[src/rtl/scale_nn_sel_pkg.sv]
// Shared constants, coordinate type and step clamp for the nearest-neighbour
// down-scaling selector.
package scale_pkg;
  localparam int          FRAC_W   = 16;
  localparam int          COORD_W  = 16;
  localparam logic [31:0] STEP_ONE = 32'h0001_0000;

  // Coordinate half of a FIFO entry; the pixel field is added by the top,
  // since its width follows the DW parameter.
  typedef struct packed {
    logic [COORD_W-1:0] x;
    logic [COORD_W-1:0] y;
  } xy_t;

  // Steps below 1.0 would upscale; force them to 1:1.
  function automatic logic [31:0] clamp_step(input logic [31:0] s);
    return (s < STEP_ONE) ? STEP_ONE : s;
  endfunction
endpackage

[src/rtl/scale_nn_sel_sync_fifo.sv]
// First-word fall-through synchronous FIFO with synchronous flush and count outputs.
module sync_fifo #(
  parameter int WIDTH = 32,
  parameter int DEPTH = 16,
  localparam int AW   = $clog2(DEPTH)
) (
  input  logic             clk,
  input  logic             rst_n,
  input  logic             flush,
  input  logic             push,
  input  logic [WIDTH-1:0] din,
  input  logic             pop,
  output logic [WIDTH-1:0] dout,
  output logic [AW:0]      count,
  output logic [AW:0]      count_next
);
  localparam logic [AW:0] FULL = (AW+1)'(DEPTH);

  logic [DEPTH-1:0][WIDTH-1:0] r_mem;
  logic [AW-1:0]               r_wr, r_rd;
  logic [AW:0]                 r_count;
  logic                        w_push, w_pop;

  // Flush wins over any same-cycle push or pop.
  assign w_push = push && !flush && (r_count != FULL);
  assign w_pop  = pop && !flush && (r_count != '0);

  always_comb begin
    count_next = r_count;
    if (flush)
      count_next = '0;
    else if (w_push && !w_pop)
      count_next = r_count + (AW+1)'(1);
    else if (!w_push && w_pop)
      count_next = r_count - (AW+1)'(1);
  end

  always_ff @(posedge clk or negedge rst_n) begin
    if (!rst_n) begin
      r_mem   <= '0;
      r_wr    <= '0;
      r_rd    <= '0;
      r_count <= '0;
    end else begin
      r_count <= count_next;
      if (flush) begin
        r_wr <= '0;
        r_rd <= '0;
      end else begin
        if (w_push) begin
          r_mem[r_wr] <= din;
          r_wr        <= r_wr + AW'(1);
        end
        if (w_pop)
          r_rd <= r_rd + AW'(1);
      end
    end
  end

  assign dout  = r_mem[r_rd];
  assign count = r_count;
endmodule

[src/rtl/scale_nn_sel.sv]
// Nearest-neighbour down-scaling selector: Q16.16 step accumulators pick source
// pixels onto the output grid and queue them in a FWFT FIFO for the writer.
module scale_nn_sel
  import scale_pkg::*;
#(
  parameter int FIFO_DEPTH = 16,
  parameter int DW         = 16
) (
  input  logic               vin_clk,
  input  logic               rst_n,
  input  logic               frame_sync_n,
  input  logic               wr_valid,
  input  logic [COORD_W-1:0] vin_wr_x,
  input  logic [COORD_W-1:0] vin_wr_y,
  input  logic [DW-1:0]      vin_wr_dat,
  input  logic [COORD_W-1:0] vin_xres,
  input  logic [COORD_W-1:0] vin_yres,
  input  logic [COORD_W-1:0] vout_xres,
  input  logic [COORD_W-1:0] vout_yres,
  input  logic [31:0]        step_x,
  input  logic [31:0]        step_y,
  output logic               vout_ready,
  output logic               sc_valid,
  input  logic               sc_ready,
  output logic [COORD_W-1:0] sc_x,
  output logic [COORD_W-1:0] sc_y,
  output logic [DW-1:0]      sc_dat,
  output logic               frame_done
);
  localparam int          AW      = $clog2(FIFO_DEPTH);
  localparam logic [AW:0] DEPTH_C = (AW+1)'(FIFO_DEPTH);

  typedef struct packed {
    xy_t           xy;
    logic [DW-1:0] dat;
  } entry_t;

  logic [31:0]        r_acc_x, r_acc_y;
  logic [COORD_W-1:0] r_out_x, r_out_y;
  logic               r_vout_ready, r_frame_done;

  logic [31:0] w_step_x, w_step_y;
  logic        w_row_sel, w_pick, w_eol, w_last, w_pop;
  entry_t      w_din, w_head;
  logic [AW:0] w_count, w_cnt_next;

  assign w_step_x = clamp_step(step_x);
  assign w_step_y = clamp_step(step_y);

  assign w_row_sel = (vin_wr_y == r_acc_y[31:FRAC_W]) && (r_out_y < vout_yres)
                   && (vin_wr_y < vin_yres);
  assign w_pick    = wr_valid && w_row_sel && (vin_wr_x == r_acc_x[31:FRAC_W])
                   && (r_out_x < vout_xres);
  assign w_eol     = wr_valid && (vin_wr_x == vin_xres - 16'd1);
  assign w_last    = (r_out_x == vout_xres - 16'd1) && (r_out_y == vout_yres - 16'd1);

  always_ff @(posedge vin_clk or negedge rst_n) begin
    if (!rst_n) begin
      r_acc_x      <= '0;
      r_acc_y      <= '0;
      r_out_x      <= '0;
      r_out_y      <= '0;
      r_frame_done <= 1'b0;
    end else if (!frame_sync_n) begin
      r_acc_x      <= '0;
      r_acc_y      <= '0;
      r_out_x      <= '0;
      r_out_y      <= '0;
      r_frame_done <= 1'b0;
    end else begin
      r_frame_done <= w_pick && w_last;
      // Row end overrides the x advance of a same-cycle pick; the pick is
      // still pushed into the FIFO below.
      if (w_eol) begin
        r_acc_x <= '0;
        r_out_x <= '0;
        if (w_row_sel) begin
          r_out_y <= r_out_y + 16'd1;
          r_acc_y <= r_acc_y + w_step_y;
        end
      end else if (w_pick) begin
        r_out_x <= r_out_x + 16'd1;
        r_acc_x <= r_acc_x + w_step_x;
      end
    end
  end

  always_ff @(posedge vin_clk or negedge rst_n) begin
    if (!rst_n) r_vout_ready <= 1'b0;
    else        r_vout_ready <= (w_cnt_next < DEPTH_C);
  end

  assign w_din.xy.x = r_out_x;
  assign w_din.xy.y = r_out_y;
  assign w_din.dat  = vin_wr_dat;
  assign w_pop      = sc_valid && sc_ready;

  sync_fifo #(.WIDTH($bits(entry_t)), .DEPTH(FIFO_DEPTH)) u_fifo (
    .clk        (vin_clk),
    .rst_n      (rst_n),
    .flush      (!frame_sync_n),
    .push       (w_pick),
    .din        (w_din),
    .pop        (w_pop),
    .dout       (w_head),
    .count      (w_count),
    .count_next (w_cnt_next)
  );

  assign sc_valid   = (w_count != '0);
  assign sc_x       = w_head.xy.x;
  assign sc_y       = w_head.xy.y;
  assign sc_dat     = w_head.dat;
  assign vout_ready = r_vout_ready;
  assign frame_done = r_frame_done;
endmodule

[config.mk]
export PLATFORM = asap7
export DESIGN_NAME = scale_nn_sel
export DESIGN_NICKNAME = d
export VERILOG_FILES = /design/src/rtl/scale_nn_sel_pkg.sv /design/src/rtl/scale_nn_sel_sync_fifo.sv /design/src/rtl/scale_nn_sel.sv
export SDC_FILE = /design/constraint.sdc
export NUM_CORES = 2
export LEC_CHECK = 0
export ABC_AREA = 1
export BUFFER_PORTS_ARGS = -buffer_cell BUFx2_ASAP7_75t_R
export CAP_MARGIN = 15
export CORE_AREA = 1.2 1.2 39.1 39.3
export CORNER = BC
export DETAILED_ROUTE_END_ITERATION = 10
export DIE_AREA = 0 0 40.3 40.5
export HOLD_SLACK_MARGIN = 5.0
export PLACE_DENSITY = 0.85
export SKIP_CTS_REPAIR_TIMING = 1
export SYNTH_ARGS = -nofsm -noshare
export SYNTH_HDL_FRONTEND = slang
export SYNTH_SLANG_ARGS = --single-unit
[constraint.sdc]
# times in ps, capacitances in fF
create_clock -name vin_clk -period 990 [get_ports vin_clk]
set_input_delay 99 -clock vin_clk [delete_from_list [all_inputs] [get_ports vin_clk]]
set_output_delay 99 -clock vin_clk [all_outputs]
set_load 2 [all_outputs]
==> reports/qor.csv <==
stage,metric,value,unit
synth,Yosys top cell by area,DFFASRHQNx1,
synth,Synth top area share,0.3602,
global_route,largest net degree at the start of global routing,136,
timing,Final period util,0.7093,
timing,min Tclk post-route,702.2,ps
finish,fraction of layout instances using a drive strength above 1,0.1224,
clocking,CTS H-tree depth,2,
route,drt pass-1 iters,6,
worst_setup_path,"delay-heaviest family, CP",buffers and inverters,
synth,synth unique cells,46,
route,Via density,8.224,
worst_setup_path,Worst Path Buf+Inv,3,
finish,fin nets,7832,
worst_setup_path,critical path required time,891,ps
power_and_ir_drop,Worst VDD drop,2772,µV
route,DR WL/cell,2.770,µm
timing,final setup fails,0,
placement,global placement routability congestion,0.6061,
route,DRC viols,0,
global_route,gr ovfl total,0,
synth,most common cell in the netlist,INVx1,
synth,post-synthesis cell count,6956,
clocking,Bufs on Longest Clock Path,3,
synth,mapped cell area,925.1,µm²
clocking,Clk Tree Root Cell,BUFx8,
job,Max-cap violations,0,
floorplan,row count,140,
worst_setup_path,Critical Path Fanout Max,135,
synth,sequential fraction of the synthesis area,0.3602,
finish,synth-to-layout area growth,5.589,%
worst_setup_path,Worst Setup End Kind,output port,
power_and_ir_drop,P_leak,518.6,nW
floorplan,# IOs,232,
clocking,CTS buffer count,47,
floorplan,DIE HEIGHT,40.50,µm
placement,port bufs,231,
synth,Synth Area per Inst,0.1330,µm²
synth,top area cells in the synthesized netlist,"DFFASRHQNx1 (36%), OAI21x1 (12%), NAND3x1 (9.6%)",
synth,Synth Register Bits,879,
finish,Antenna diodes,0,
route,remaining antenna violation count,0,
clocking,clock slew at reported path FFs,15,ps
worst_setup_path,"Data arrival, critical path",603,ps
worst_setup_path,CP max-delay cell,INVx2,
timing,unrepaired setup endpoints after global routing,no,
synth,Synth warnings,1,
placement,placed insts,7951,
finish,Finished Layout Cells,8036,
route,DR iter-0 viols,1716,
timing,final setup TNS,0,ps
synth,main flop type after synthesis,DFFASRHQNx1,
clocking,CTS Sinks,879,
worst_setup_path,CP Launch Type,register,
clocking,TritonCTS clock tree,done,
outcome,failing checks,max-slew violations,
worst_setup_path,CP max stage delay,149,ps
global_route,first-pass GRT wire length,33670,µm
timing,Worst-Margin Slew,374.0,ps
power_and_ir_drop,P per Cell Area,2801,mW/mm²
global_route,vias in the first global route,59870,
floorplan,width of the die,40.30,µm
timing,Max Fclk,1.424,GHz
global_route,GRT Resource Usage Total,0.1598,
synth,Async SR Flop Fraction,1.000,
floorplan,Starting Density,0.6465,
timing,final hold violations,0,
worst_setup_path,CP cell instances,BUFx6f -> NOR2x2 -> INVx2 -> OA211x2 -> AND2x2 -> AOI211x1 -> AO21x1 -> BUFx2,
floorplan,core area,0.001431,mm²
worst_hold_path,Worst Hold Class,primary input to async pin,
route,final WL,22260,µm
worst_setup_path,critical setup path kind,register to output port,
outcome,status,finished with violations,
route,vias,66090,
timing,Final Skew,17.44,ps
timing,Max-slew headroom,-0.1687,
clocking,worst-skew pair later-pin latency,90,ps
floorplan,die area,0.001632,mm²
placement,DP HPWL,14080,µm
timing,Final Max Slew Viols,79,
synth,Synth top cells by count,"INVx1 (1097), OAI21x1 (981), NAND2x1 (955), DFFASRHQNx1 (879), AO21x1 (658)",
==> where the power goes <==
part | internal (mW) | switching, mW | leakage [nW]
Combinational | 0.357 | 0.550 | 408
Sequential | 0.803 | 0.0125 | 91.9
Clock | 0.512 | 0.502 | 18.7
==> placed cells by master, fill, tap and decap left out, types with 4 or more instances in the layout <==
master and count:
OR5x1 7, INVx1 1088, AND2x2 131, BUFx3 37
AND3x1 46, NAND2x2 11, AOI221x1 29, OR3x1 5
OAI21x1 981, BUFx16f 43, INVx2 8, OR4x1 17
NAND2x1 952, AOI211x1 7, AOI22x1 19, AOI21x1 113
INVx3 17, NAND3x1 555, BUFx8 15, XNOR2x2 65
AO221x1 155, BUFx12 5, XOR2x2 128, AO32x1 21
DFFASRHQNx1 879, AO22x1 4, NAND3x2 6, TIEHIx1 879
NOR2x2 16, AND4x1 10, MAJx2 18, BUFx6f 36
AO21x1 658, NOR3x1 38, OA211x2 29, BUFx2 236
NOR2x1 273, OR2x2 16, NOR3x2 5, OA21x2 107
==> layer usage <==
metal  track usage  wire length (µm)  part of all wire
M4         0.03974              3913              0.18
M3          0.3433             11470              0.52
M6               0                 7           0.00031
M5         0.02320               525             0.024
M7               0                 0                 0
M2          0.3730              6346              0.29
==> metrics by stage <==
stage | instance area [µm²] | hold slack [ps] | setup slack [ps] | total power [mW] | utilization
floorplan | 963.5 | 36.94 | 607.8 | 1.541 | -
global placement | 956.4 | 37.78 | 320.9 | 1.721 | 0.6684
detailed placement | 956.7 | 38.73 | 346.5 | 1.726 | 0.6686
CTS | 976.8 | 23.18 | 298.8 | 2.714 | 0.6826
global route | 976.8 | 32.52 | 275.2 | 2.795 | 0.6826
finish | 976.8 | 31.62 | 287.8 | 2.736 | 0.6826
==> sequential cells by signal, indices dropped and copies added (netlist names) <==
name          count
frame_done        1
r_acc_x          32
r_acc_y          32
r_out_x          16
r_out_y          16
u_fifo.count      5
u_fifo.r_mem    768
u_fifo.r_rd       4
u_fifo.r_wr       4
vout_ready        1
==> worst paths after layout <==
| check | startpoint | endpoint | slack (ps) | cells past startpoint |
|---|---|---|---|---|
| worst max-delay path | u_fifo.r_rd[0]$_DFFE_PN0P_ | sc_dat[14] | 288 | 8 |
| worst min-delay path | rst_n | u_fifo.r_mem[7]$_DFFE_PN0P_ | 32 | 1 |
| worst max register to register | r_out_y[9]$_DFFE_PN0P_ | u_fifo.r_mem[424]$_DFFE_PN0P_ | 319 | 13 |
| worst min register to register | r_acc_x[11]$_DFFE_PN0P_ | r_acc_x[11]$_DFFE_PN0P_ | 39 | 1 |
| max in group asynchronous | rst_n | u_fifo.r_mem[424]$_DFFE_PN0P_ | 694 | 3 |
| min in group vin_clk | r_acc_x[11]$_DFFE_PN0P_ | r_acc_x[11]$_DFFE_PN0P_ | 39 | 1 |
==> kinds of logic after synthesis <==
| logic type | count (synthesis) | share of synthesized area |
|---|---|---|
| AO/OA/AOI/OAI | 2126 | 0.2545 |
| XOR/XNOR | 197 | 0.03422 |
| adder cells (fa/ha/maj) | 20 | 0.002995 |
| buffers and inverters | 1643 | 0.09975 |
| flip-flops | 879 | 0.3602 |
| other | 1 | 0.00004728 |
| AND/OR/NAND/NOR | 2090 | 0.2483 |
==> layout make-up <==
| cell class | count | area, µm² |
|---|---|---|
| Clock buffer | 67 | 17.53 |
| Clock inverter | 18 | 2.537 |
| Fill cell | 6935 | 454.1 |
| Inverter | 1104 | 48.64 |
| Multi-Input combinational cell | 4433 | 500.4 |
| Sequential cell | 879 | 333.2 |
| Tap cell | 351 | 10.24 |
| Tie cell | 879 | 38.45 |
| Timing Repair Buffer | 305 | 25.75 |
Power figures use the tool's default switching activity.
